===== src/rtl/color_pkg.sv =====
// Shared types and constants for the Color FSM and its command-side driver.
package color_pkg;

  // Colour held by the two-state Color FSM
  typedef enum logic {
    BLUE = 1'b0,
    RED  = 1'b1
  } color_state_t;

  // Status encodings reported by the Color FSM; 2'h0 and 2'h3 are invalid
  localparam logic [1:0] STATUS_BLUE = 2'h1;
  localparam logic [1:0] STATUS_RED  = 2'h2;

  // Command encodings accepted by the Color FSM
  localparam logic [1:0] CMD_TOGGLE = 2'h1;
  localparam logic [1:0] CMD_NOP    = 2'h0;

  // Driver controller states
  typedef enum logic [2:0] {
    S_IDLE  = 3'd0,
    S_CHECK = 3'd1,
    S_ISSUE = 3'd2,
    S_WAIT  = 3'd3,
    S_RESP  = 3'd4
  } drv_state_t;

  // Response codes returned to the requester
  typedef enum logic [1:0] {
    RESP_OK         = 2'd0,
    RESP_TIMEOUT    = 2'd1,
    RESP_BAD_STATUS = 2'd2
  } resp_code_t;

  // Status value the FSM reports when it holds the given colour
  function automatic logic [1:0] color_to_status(input color_state_t c);
    return (c == RED) ? STATUS_RED : STATUS_BLUE;
  endfunction

  // True only for the two legal status encodings
  function automatic logic status_valid(input logic [1:0] s);
    return (s == STATUS_BLUE) || (s == STATUS_RED);
  endfunction

endpackage


===== src/rtl/color_drv_timer.sv =====
// Loadable down-counter with a zero flag that supervises one toggle attempt.
// It stops at zero instead of wrapping; it is always reloaded before use.
module color_drv_timer
  import color_pkg::*;
#(
  parameter int TIMEOUT = 4
) (
  input  logic clk,
  input  logic rst,
  input  logic load,
  input  logic dec,
  output logic zero
);

  localparam int TW = $clog2(TIMEOUT + 1);
  localparam logic [TW-1:0] LOAD_VAL = TW'(TIMEOUT);

  logic [TW-1:0] count;

  // Load takes priority over decrement; decrement holds at zero
  always_ff @(posedge clk or posedge rst) begin
    if (rst) begin
      count <= '0;
    end else if (load) begin
      count <= LOAD_VAL;
    end else if (dec && (count != '0)) begin
      count <= count - TW'(1);
    end
  end

  assign zero = (count == '0);

endmodule


===== src/rtl/color_fsm_driver.sv =====
// Command-side controller for the Color FSM: accepts a target colour, toggles
// the FSM until its status reports that colour (with timeout and bounded
// retry), and returns an OK / TIMEOUT / BAD_STATUS response.
// Optional: define COLOR_DRV_STATS_EN to add toggle_count and err_count.
module color_fsm_driver
  import color_pkg::*;
#(
  parameter int TIMEOUT   = 4,
  parameter int MAX_RETRY = 2
) (
  input  logic        clk,
  input  logic        rst,
  input  logic        req_valid,
  output logic        req_ready,
  input  logic        req_color,
  output logic [1:0]  cmd,
  input  logic [1:0]  status,
  output logic        resp_valid,
  input  logic        resp_ready,
  output logic [1:0]  resp_code
`ifdef COLOR_DRV_STATS_EN
  ,
  output logic [15:0] toggle_count,
  output logic [7:0]  err_count
`endif
);

  // A width of one keeps the counter legal when no retries are configured
  localparam int RW = (MAX_RETRY > 0) ? $clog2(MAX_RETRY + 1) : 1;
  localparam logic [RW-1:0] RETRY_MAX = RW'(MAX_RETRY);

  drv_state_t   state;
  color_state_t target;
  logic [RW-1:0] retry;
  resp_code_t   code;
  logic         timer_zero;
  logic [1:0]   target_status;

  assign target_status = color_to_status(target);

  color_drv_timer #(
    .TIMEOUT(TIMEOUT)
  ) u_timer (
    .clk (clk),
    .rst (rst),
    .load(state == S_ISSUE),
    .dec (state == S_WAIT),
    .zero(timer_zero)
  );

  // Main control FSM: handshake, check, toggle, supervise, respond
  always_ff @(posedge clk or posedge rst) begin
    if (rst) begin
      state  <= S_IDLE;
      target <= BLUE;
      retry  <= '0;
      code   <= RESP_OK;
    end else begin
      unique case (state)
        S_IDLE: begin
          if (req_valid) begin
            target <= color_state_t'(req_color);
            retry  <= '0;
            state  <= S_CHECK;
          end
        end
        S_CHECK: begin
          if (!status_valid(status)) begin
            code  <= RESP_BAD_STATUS;
            state <= S_RESP;
          end else if (status == target_status) begin
            code  <= RESP_OK;
            state <= S_RESP;
          end else begin
            state <= S_ISSUE;
          end
        end
        S_ISSUE: begin
          state <= S_WAIT;
        end
        S_WAIT: begin
          if (!status_valid(status)) begin
            code  <= RESP_BAD_STATUS;
            state <= S_RESP;
          end else if (status == target_status) begin
            code  <= RESP_OK;
            state <= S_RESP;
          end else if (timer_zero) begin
            if (retry < RETRY_MAX) begin
              retry <= retry + RW'(1);
              state <= S_ISSUE;
            end else begin
              code  <= RESP_TIMEOUT;
              state <= S_RESP;
            end
          end
        end
        S_RESP: begin
          if (resp_ready) begin
            state <= S_IDLE;
          end
        end
        default: begin
          state <= S_IDLE;
        end
      endcase
    end
  end

  // Handshake and command outputs decode the state register only
  assign req_ready  = (state == S_IDLE);
  assign resp_valid = (state == S_RESP);
  assign cmd        = (state == S_ISSUE) ? CMD_TOGGLE : CMD_NOP;
  assign resp_code  = code;

`ifdef COLOR_DRV_STATS_EN
  // Saturating counters of toggles issued and non-OK responses taken
  always_ff @(posedge clk or posedge rst) begin
    if (rst) begin
      toggle_count <= '0;
      err_count    <= '0;
    end else begin
      if ((state == S_ISSUE) && (toggle_count != 16'hFFFF)) begin
        toggle_count <= toggle_count + 16'd1;
      end
      if ((state == S_RESP) && resp_ready && (code != RESP_OK) &&
          (err_count != 8'hFF)) begin
        err_count <= err_count + 8'd1;
      end
    end
  end
`endif

endmodule


===== config.mk =====
export PLATFORM = ihp-sg13g2
export DESIGN_NAME = color_fsm_driver
export DESIGN_NICKNAME = d
export VERILOG_FILES = /design/src/rtl/color_pkg.sv /design/src/rtl/color_drv_timer.sv /design/src/rtl/color_fsm_driver.sv
export SDC_FILE = /design/constraint.sdc
export NUM_CORES = 1
export LEC_CHECK = 0
export BUFFER_PORTS_ARGS = -buffer_cell sg13g2_buf_4
export CAP_MARGIN = 10
export CORE_AREA = 20 20 83 86
export CTS_CLUSTER_SIZE = 8
export DETAILED_ROUTE_END_ITERATION = 7
export DIE_AREA = 0 0 103 106
export SYNTH_ARGS = -nofsm -noshare
export SYNTH_HDL_FRONTEND = slang
export SYNTH_SLANG_ARGS = --single-unit

===== constraint.sdc =====
create_clock -name clk -period 1.24 [get_ports clk]
set_input_delay 0.186 -clock clk [delete_from_list [all_inputs] [get_ports clk]]
set_output_delay 0.186 -clock clk [all_outputs]
set_load 0.05 [all_outputs]

==> run_results.csv, run 1 <==
group,metric,value,unit
layout,final_nets,94,
place,gp_congestion,0.527,
layout,syn_to_final_growth,16.0,%
synth,synth.top_cells.by_count,"dfrbpq_1 (11), o21ai_1 (7), inv_1 (6), nor2_1 (6), nor2b_1 (6)",
worst_setup_path,crit_slowest_cell,"dfrbpq_1",
worst_hold_path,min_path_type,"input pin to register",
clock_network,cts_tree,"done",
floorplanning,core,0.00377,mm^2
clock_network,cts.clk_slew.worst_paths,70,ps
timing,slew_headroom,88.4,%
floorplanning,die_area,0.0109,mm^2
synth,synth-compound-area-share,13.6,%
synth,synth-xor-area-share,0,%
worst_setup_path,endpoint_kind,"primary output",
grt,antenna_found_initial,0,
route,vias,561,
synth,ys.flop_type,"dfrbpq_1",
worst_setup_path,slowest_delay,240,ps
pwr,powerDensity,1050,mW/mm^2
clock_network,cts_buffer_depth,2,
worst_setup_path,ff2ff_path_depth,4,
synth,yosys.cell_count.top_type,"dfrbpq_1",
timing,fin_skew,8.74,ps
place,pre_cts_ws,288,ps
route,first_pass_iters,4,
timing,drv_slew,0,
route,vias_per_cell,6.52,
grt,grt_pass1_vias,521,
worst_setup_path,path_cells,"inv_1 > nand2_1 > nor2_1 > buf_4",
timing,hold_viol,0,
worst_setup_path,cp.required,1050,ps
pwr,ir_worst_vdd,13.6,mV
layout,final_cells,86,
timing,min_period_over_period,88.7,%
worst_setup_path,cp.depth,4,
route,drc,0,
floorplanning,start_util,29.4,%
synth,yosys-top-cells-area,"dfrbpq_1 (49%), o21ai_1 (5.7%), nor2b_1 (4.9%)",
pwr,power_leakage,161,nW
place,port_buffers,11,
clock_network,cts_resized,0,
clock_network,holdBufCountCts,0,
worst_setup_path,critPathTopFamily,"buffers and inverters",
layout,diodes,0,
clock_network,clk_latency,170,ps
floorplanning,die_h,106,um
worst_setup_path,r2r_setup_slack,270,ps
worst_setup_path,path_max_fanout,7,
synth,synth_comb_area_leader,"simple AND/OR/NAND/NOR gates",
status,status,"finished clean",
synth,synth_seq_area_share,48.5,%
route,ant_nets,0,
clock_network,cts_setup_buffers,0,
route,wl_metal3,994,um
synth,yosysWarningCount,1,
synth,yosysTopAreaCell,"dfrbpq_1",
grt,grt_max_degree,9,
layout,drive_gt1_share,17.4,%
clock_network,cts_buffers,3,
floorplanning,die_width,103,um
worst_setup_path,critical_path_class,"register to primary output",
synth,synthesis.nets,79,
synth,yosysUniqueCellTypes,22,
synth,netlist_area,0.00111,mm^2
timing,tns,0,ps
clock_network,cts_sinks,11,
timing,clock.fmax,909,MHz
worst_hold_path,worst_hold_path.num_cells,3,
synth,yosys.area.top_type_share,48.5,%
grt,grt_pass1_wl,3.16,mm
worst_setup_path,cp.buffers_inverters,2,
synth,muxShareOfSynthArea,1.63,%
timing,drv_fanout,0,
place,dp_hpwl,1.59,mm
run,maxCapViolations,0,
floorplanning,std_cell_rows,16,
timing,setup_violations,0,
grt,gr-total-overflow,0,
grt,grt_usage,2.72,%
route,wl_metal4,43,um
route,wire_per_inst,23.4,um
route,drtIter0Drc,14,
clock_network,cts_max_level,1,
synth,synthSimpleGateAreaFrac,30.1,%
timing,worst_pin_slew,292,ps
synth,ys_seq_elements,11,
synth,syn_avg_cell_area,15.4,um^2
timing,finalCriticalPeriod,1100,ps
place,place_inst,82,
worst_setup_path,cp-start-kind,"register",
synth,syn_inst,72,
route,wl_metal2,976,um
floorplanning,io-pin-count,13,
worst_setup_path,critPathArrivalTime,910,ps
route,wirelength,2.02,mm
clock_network,clock-root-buffer,"buf_2",
timing,grt_setup_unrepaired,"no",
timing,fin_ws,140,ps
floorplanning,nWellTaps,0,
## cells in the final DEF, fill, tap and decap left out
cell type and n:
nand2_1 2, nor3_2 1, nand2b_1 3, buf_1 2, a21o_1 3, a21oi_1 3
nand4_1 4, or3_1 1, nor3_1 4, nor2_1 6, inv_1 7, a22oi_1 2
buf_4 11, buf_2 3, dfrbpq_1 11, and2_1 1, o21ai_1 7, tielo 1
nand3b_1 2, nand3_1 4, nor2b_1 6, mux2_1 1, or4_1 1
## final timing paths
check / startpoint / end
min in group asynchronous: rst / u_timer.count[2]
worst min-delay path: resp_ready / state[2]
max in group asynchronous: rst / retry[0]
worst min register to register: resp_code[0] / resp_code[0]
worst max register to register: u_timer.count[0] / state[1]
worst max-delay path: state[2] / cmd[0]
## per-layer routing
| metal | up-vias | part of all wire, % | track usage (%) |
|---|---|---|---|
| Metal1 | 284 | - | - |
| Metal4 | 0 | 2.1 | 0 |
| Metal3 | 12 | 49 | 4.94 |
| Metal2 | 265 | 48 | 6.07 |
| Metal5 | - | 0 | 0 |
## stage by stage
stage	utilization, %	cell area, um^2	hold slack, ps	total power [mW]
detailed placement	33.3	1260	287	1.24
floorplan	-	1110	289	1.09
finish	34.1	1290	208	1.36
CTS	34.1	1290	207	1.36
global route	34.1	1290	208	1.42
global placement	33.3	1260	288	1.22
## power by group
part           internal, mW  switching, mW  total (mW)
Sequential            0.640         0.0894       0.729
Clock                0.0509         0.0774       0.128
Combinational         0.207          0.294       0.501
## worst register-to-register path: stages, from the launching register on
cell      delay [ps]
dfrbpq_1         230
nor3_2           220
nand3_1          180
nor2b_1          120
a21o_1           130
## cell families (layout without fill, tap and decap cells)
logic type,Yosys count,count (layout)
flip-flops,11,11
AND/OR/NAND/NOR,35,35
AO/OA/AOI/OAI,15,15
buffers and inverters,9,23
other,1,1
multiplexers,1,1
## sequential cells by signal, summed over array words and instances, names as in the netlist
name           flops
resp_code          2
state              3
retry              2
target             1
u_timer.count      3
## cell type report
type | instances | area (um^2)
clock buffers | 3 | 27.2
clock inverters | 1 | 5.44
fillers | 250 | 2490
inverters | 6 | 32.7
multi-input cells | 51 | 503
flip-flops and latches | 11 | 539
tie cells | 1 | 7.26
repair buffers | 13 | 174
No activity file was read; power rests on OpenSTA's default activity.
==> run 2: changes to the inputs <==
Settings changed: BUFFER_PORTS_ARGS -buffer_cell sg13g2_buf_4 to -buffer_cell sg13g2_buf_2.
Clock period 1.24 ns to 1.09 ns, I/O delays scaled along.
==> run_results.csv, run 2 (synthesis gave the netlist of run 1 again) <==
group,metric,value,unit
timing,clock.fmax,984,MHz
worst_setup_path,r2r_setup_slack,90,ps
timing,slew_headroom,89.3,%
place,gp_congestion,0.527,
timing,hold_viol,0,
grt,grt_pass1_vias,548,
worst_setup_path,ff2ff_path_depth,4,
status,status,"finished clean",
run,maxCapViolations,0,
worst_setup_path,path_cells,"nand2_1 > nor2_2 > buf_4",
layout,top_regs,"state x3, u_timer.count x3",
clock_network,cts_buffer_depth,2,
timing,finalCriticalPeriod,1020,ps
grt,grt_pass1_wl,2.96,mm
clock_network,cts_setup_buffers,0,
worst_hold_path,min_to,"state[2]",
layout,syn_to_final_growth,12.4,%
pwr,p_seq_share,55.1,%
place,dp_hpwl,1.54,mm
layout,final_nets,94,
worst_setup_path,cp.required,930,ps
grt,gr-total-overflow,0,
worst_setup_path,endpoint_kind,"primary output",
clock_network,clock-root-buffer,"buf_2",
floorplanning,core,0.00377,mm^2
grt,grt_usage,2.56,%
route,wl_metal2,945,um
pwr,total_power,1.51,mW
timing,worst_pin_slew,269,ps
worst_hold_path,worst_hold_path.num_cells,3,
clock_network,cts_sinks,11,
worst_setup_path,cp-start-kind,"register",
timing,min_period_over_period,93.2,%
floorplanning,die_h,106,um
worst_hold_path,min_path_type,"input pin to register",
layout,final_cells,86,
grt,grt_max_degree,9,
route,drc,0,
timing,setup_violations,0,
pwr,p_sw_share,33.7,%
worst_setup_path,crit_slowest_cell,"dfrbpq_1",
floorplanning,die_width,103,um
pwr,p_switching,509,uW
floorplanning,start_util,29.4,%
layout,layout_common_cells,"buf_2 (14), dfrbpq_1 (10), inv_1 (7), o21ai_1 (7), nor2b_1 (6)",
pwr,combPwrFrac,35.8,%
pwr,powerDensity,1210,mW/mm^2
timing,fin_skew,5.94,ps
route,vias_per_cell,6.10,
clock_network,cts_buffers,3,
route,vias,525,
timing,drv_slew,0,
route,drtIter0Drc,12,
worst_setup_path,slowest_delay,280,ps
worst_setup_path,critical_path_class,"register to primary output",
pwr,ir_worst_vdd,6.10,mV
timing,grt_setup_unrepaired,"no",
grt,antenna_found_initial,0,
pwr,internal_power,1.00,mW
layout,final_common_cell,"buf_2",
clock_network,cts_tree,"done",
route,wl_metal3,949,um
timing,fin_ws,73.8,ps
place,port_buffers,11,
worst_setup_path,critPathArrivalTime,850,ps
place,place_inst,82,
timing,tns,0,ps
timing,holdWs,185,ps
timing,drv_fanout,0,
clock_network,clk_latency,160,ps
layout,n_fill_cell,261,
worst_setup_path,path_max_fanout,8,
route,wl_metal4,5,um
floorplanning,nWellTaps,0,
clock_network,holdBufCountCts,0,
layout,diodes,0,
worst_setup_path,r2r_end,"state[1]",
place,pre_cts_ws,122,ps
route,ant_nets,0,
route,wire_per_inst,22.1,um
worst_hold_path,hold_start,"resp_ready",
route,first_pass_iters,4,
route,wirelength,1.90,mm
layout,drive_gt1_share,22.1,%
floorplanning,std_cell_rows,16,
pwr,clockPowerShare,9.1,%
floorplanning,io-pin-count,13,
floorplanning,die_area,0.0109,mm^2
pwr,power_leakage,160,nW
clock_network,cts_max_level,1,
worst_setup_path,worstReg2RegStart,"u_timer.count[0]",
clock_network,cts.clk_slew.worst_paths,60,ps
[run 2: worst max path at each step]
stage	startpoint	to	slack [ps]	depth (start not counted)
floorplan	state[0]	req_ready	180	2
global placement	u_timer.count[0]	state[1]	140	4
detailed placement	u_timer.count[0]	state[1]	120	4
CTS	state[2]	cmd[0]	3	4
global route	state[1]	cmd[0]	10	3
finish	state[1]	cmd[0]	70	3
[run 2: critical path, delay by kind of cell (launching register included)]
family | cells | cell delay [ps]
buf+inv | 1 | 160
simple gates | 2 | 250
flops | 1 | 280
[run 2: final cells by class]
cell class	count	area, um^2	share of cell area (%)
sequential	11	541	43.3
clock inverter	1	5.44	0.436
tie	1	7.26	0.581
timing repair buffer	13	122	9.74
inverter	6	32.7	2.62
clock buffer	3	27.2	2.18
multi-input combinational	51	513	41.1
[run 2: what timing repair did]
item | CTS | global route
setup endpoints to repair | 1 | 1
hold endpoints to repair | 0 | 0
cloned | 0 | 0
gates resized for setup | 1 | 2
[run 2: power by group through the flow]
stage / logic, mW / registers, mW / clock network (mW)
floorplan: 0.417 / 0.828 / 0
global placement: 0.527 / 0.836 / 0
detailed placement: 0.530 / 0.839 / 0
CTS: 0.539 / 0.828 / 0.144
global route: 0.587 / 0.846 / 0.161
finish: 0.541 / 0.832 / 0.137
[run 2: per-stage QoR]
step	area (um^2)	utilization, %
CTS	1240	32.9
global route	1250	33.1
finish	1250	33.1
detailed placement	1200	31.9
global placement	1200	31.9
floorplan	1120	-
[run 2: metal layers]
layer / global-route usage (%) / share of wire, % / vias to the layer above
Metal1: - / - / 286
Metal2: 5.47 / 50 / 235
Metal3: 4.84 / 50 / 4
Metal4: 0 / 0.26 / 0
Metal5: 0 / 0 / -
==> run 3: changes to the inputs <==
Settings changed: CTS_CLUSTER_DIAMETER set to 200, SYNTH_HIERARCHICAL set to 1.
==> run_results.csv, run 3 <==
group,metric,value,unit
status,status,"finished clean",
layout,final_common_cell,"buf_2",
route,ant_nets,0,
route,wl_metal3,760,um
route,wire_per_inst,21.7,um
layout,layout_common_cells,"buf_2 (14), dfrbpq_1 (10), inv_1 (9)",
route,wirelength,1.84,mm
grt,grt_pass1_wl,3.15,mm
timing,fin_skew,5.29,ps
clock_network,cts_sinks,11,
floorplanning,std_cell_rows,16,
floorplanning,core,0.00377,mm^2
clock_network,clock-root-buffer,"buf_2",
grt,gr-total-overflow,0,
place,gp_congestion,0.483,
clock_network,clk_latency,160,ps
floorplanning,die_width,103,um
clock_network,cts.clk_slew.worst_paths,70,ps
route,drc,0,
synth,synth.top_cells.by_count,"dfrbpq_1 (11), inv_1 (8), o21ai_1 (7), a21oi_1 (5), nand2b_1 (5)",
timing,hold_viol,0,
worst_setup_path,cp-start-kind,"register",
synth,synth_seq_area_share,50.2,%
synth,syn_avg_cell_area,15.6,um^2
worst_hold_path,min_path_type,"input pin to register",
timing,finalCriticalPeriod,992,ps
grt,grt_max_degree,9,
worst_setup_path,r2r_setup_slack,140,ps
timing,tns,0,ps
floorplanning,nWellTaps,0,
worst_setup_path,critPathLaunch,"state[1]",
place,dp_hpwl,1.47,mm
timing,holdWs,148,ps
timing,fin_ws,97.8,ps
route,first_pass_iters,3,
timing,setup_violations,0,
place,place_inst,81,
run,maxCapViolations,0,
timing,clock.fmax,1010,MHz
floorplanning,start_util,28.5,%
synth,yosys-top-cells-area,"dfrbpq_1 (50%), o21ai_1 (5.9%), a21oi_1 (4.2%)",
route,vias,489,
worst_setup_path,ff2ff_path_depth,5,
worst_setup_path,endpoint_kind,"primary output",
grt,antenna_found_initial,0,
route,drtIter0Drc,37,
clock_network,cts_max_level,1,
route,vias_per_cell,5.75,
worst_setup_path,critical_path_class,"register to primary output",
worst_setup_path,critPathArrivalTime,830,ps
worst_setup_path,worstReg2RegStart,"u_timer/count[1]",
synth,yosysWarningCount,4,
layout,final_cells,85,
layout,top_regs,"state x3, u_timer/count x3",
timing,worst_pin_slew,259,ps
timing,drv_fanout,0,
pwr,ir_worst_vdd,3.57,mV
layout,final_nets,93,
synth,ys_seq_elements,11,
worst_setup_path,r2r_end,"resp_code[1]",
synth,yosys.cell_count.top_type,"dfrbpq_1",
worst_setup_path,cp.required,930,ps
clock_network,cts_resized,0,
layout,syn_to_final_growth,15.7,%
synth,netlist_area,0.00107,mm^2
place,port_buffers,11,
place,pre_cts_ws,80.7,ps
synth,ys.flop_type,"dfrbpq_1",
synth,syn_inst,69,
synth,yosysUniqueCellTypes,22,
timing,grt_setup_unrepaired,"no",
worst_setup_path,cp-endpoint,"cmd[0]",
clock_network,cts_setup_buffers,0,
grt,grt_usage,2.73,%
route,wl_metal4,26,um
clock_network,cts_tree,"done",
floorplanning,die_area,0.0109,mm^2
timing,slew_headroom,89.7,%
timing,min_period_over_period,91.0,%
synth,synthesis.nets,76,
worst_setup_path,path_max_fanout,8,
clock_network,holdBufCountCts,0,
pwr,power_leakage,162,nW
synth,yosysTopAreaCell,"dfrbpq_1",
layout,drive_gt1_share,27.1,%
route,wl_metal2,1.06,mm
pwr,powerDensity,1170,mW/mm^2
clock_network,cts_buffers,3,
layout,diodes,0,
clock_network,cts_buffer_depth,2,
floorplanning,die_h,106,um
layout,final_util,32.9,%
synth,yosys.area.top_type_share,50.2,%
grt,grt_pass1_vias,520,
floorplanning,io-pin-count,13,
timing,drv_slew,0,
run 3: cell count changes in the layout (fill, tap and decap cells not counted), sizes merged, moves of 2 or more:
cell / delta
a21o: -2
a21oi: +2
inv: +2
nand2: +2
nand2b: +2
nand3: -2
nor2: -2
run 3: kinds of logic (layout without fill, tap and decap cells):
logic type             count (synthesis)  after routing  share of synthesized area, %
AOI/OAI and AO/OA                     14             14                          12.3
muxes                                  2              2                          3.38
and+or+nand+nor                       32             32                          28.7
buffers and inverters                  9             25                          4.73
DFF                                   11             11                          50.2
other                                  1              1                         0.676
run 3: per-layer routing:
metal | vias up | share of wire, % | global-route usage, %
Metal2 | 208 | 57 | 7.86
Metal1 | 273 | - | -
Metal5 | - | 0 | 0
Metal4 | 0 | 1.4 | 0
Metal3 | 8 | 41 | 3.69
run 3: critical path, stage by stage, from the launching register on:
cell and delay, ps:
dfrbpq_2 250, inv_1 60, nor3_2 160, buf_2 190
run 3: final cells by class:
cell class,instances,area [um^2]
Fill cell,256,2530
Inverter,8,43.5
Multi-Input combinational cell,48,504
Timing Repair Buffer,13,114
Clock inverter,1,5.44
Sequential cell,11,541
Tie cell,1,7.26
Clock buffer,3,27.2
run 3: how the worst min path moves through the flow:
stage | start | endpoint | slack, ps | cells after the start
detailed placement | resp_code[0] | resp_code[0] | 280 | 2
global placement | resp_code[0] | resp_code[0] | 290 | 2
global route | resp_ready | state[2] | 130 | 2
finish | resp_ready | state[2] | 150 | 2
CTS | resp_ready | state[2] | 140 | 2
floorplan | resp_ready | state[2] | 250 | 1
run 3: through the flow:
step                      area, um^2  total power [mW]
after floorplan                 1090              1.17
after global placement          1200              1.30
after detailed placement        1200              1.31
after CTS                       1230              1.45
after global routing            1240              1.54
final                           1240              1.46
run 3: power breakdown:
group          total [mW]  switching (mW)  internal [mW]
Clock               0.145          0.0866         0.0579
Sequential          0.807          0.0911          0.716
Combinational       0.505           0.305          0.200
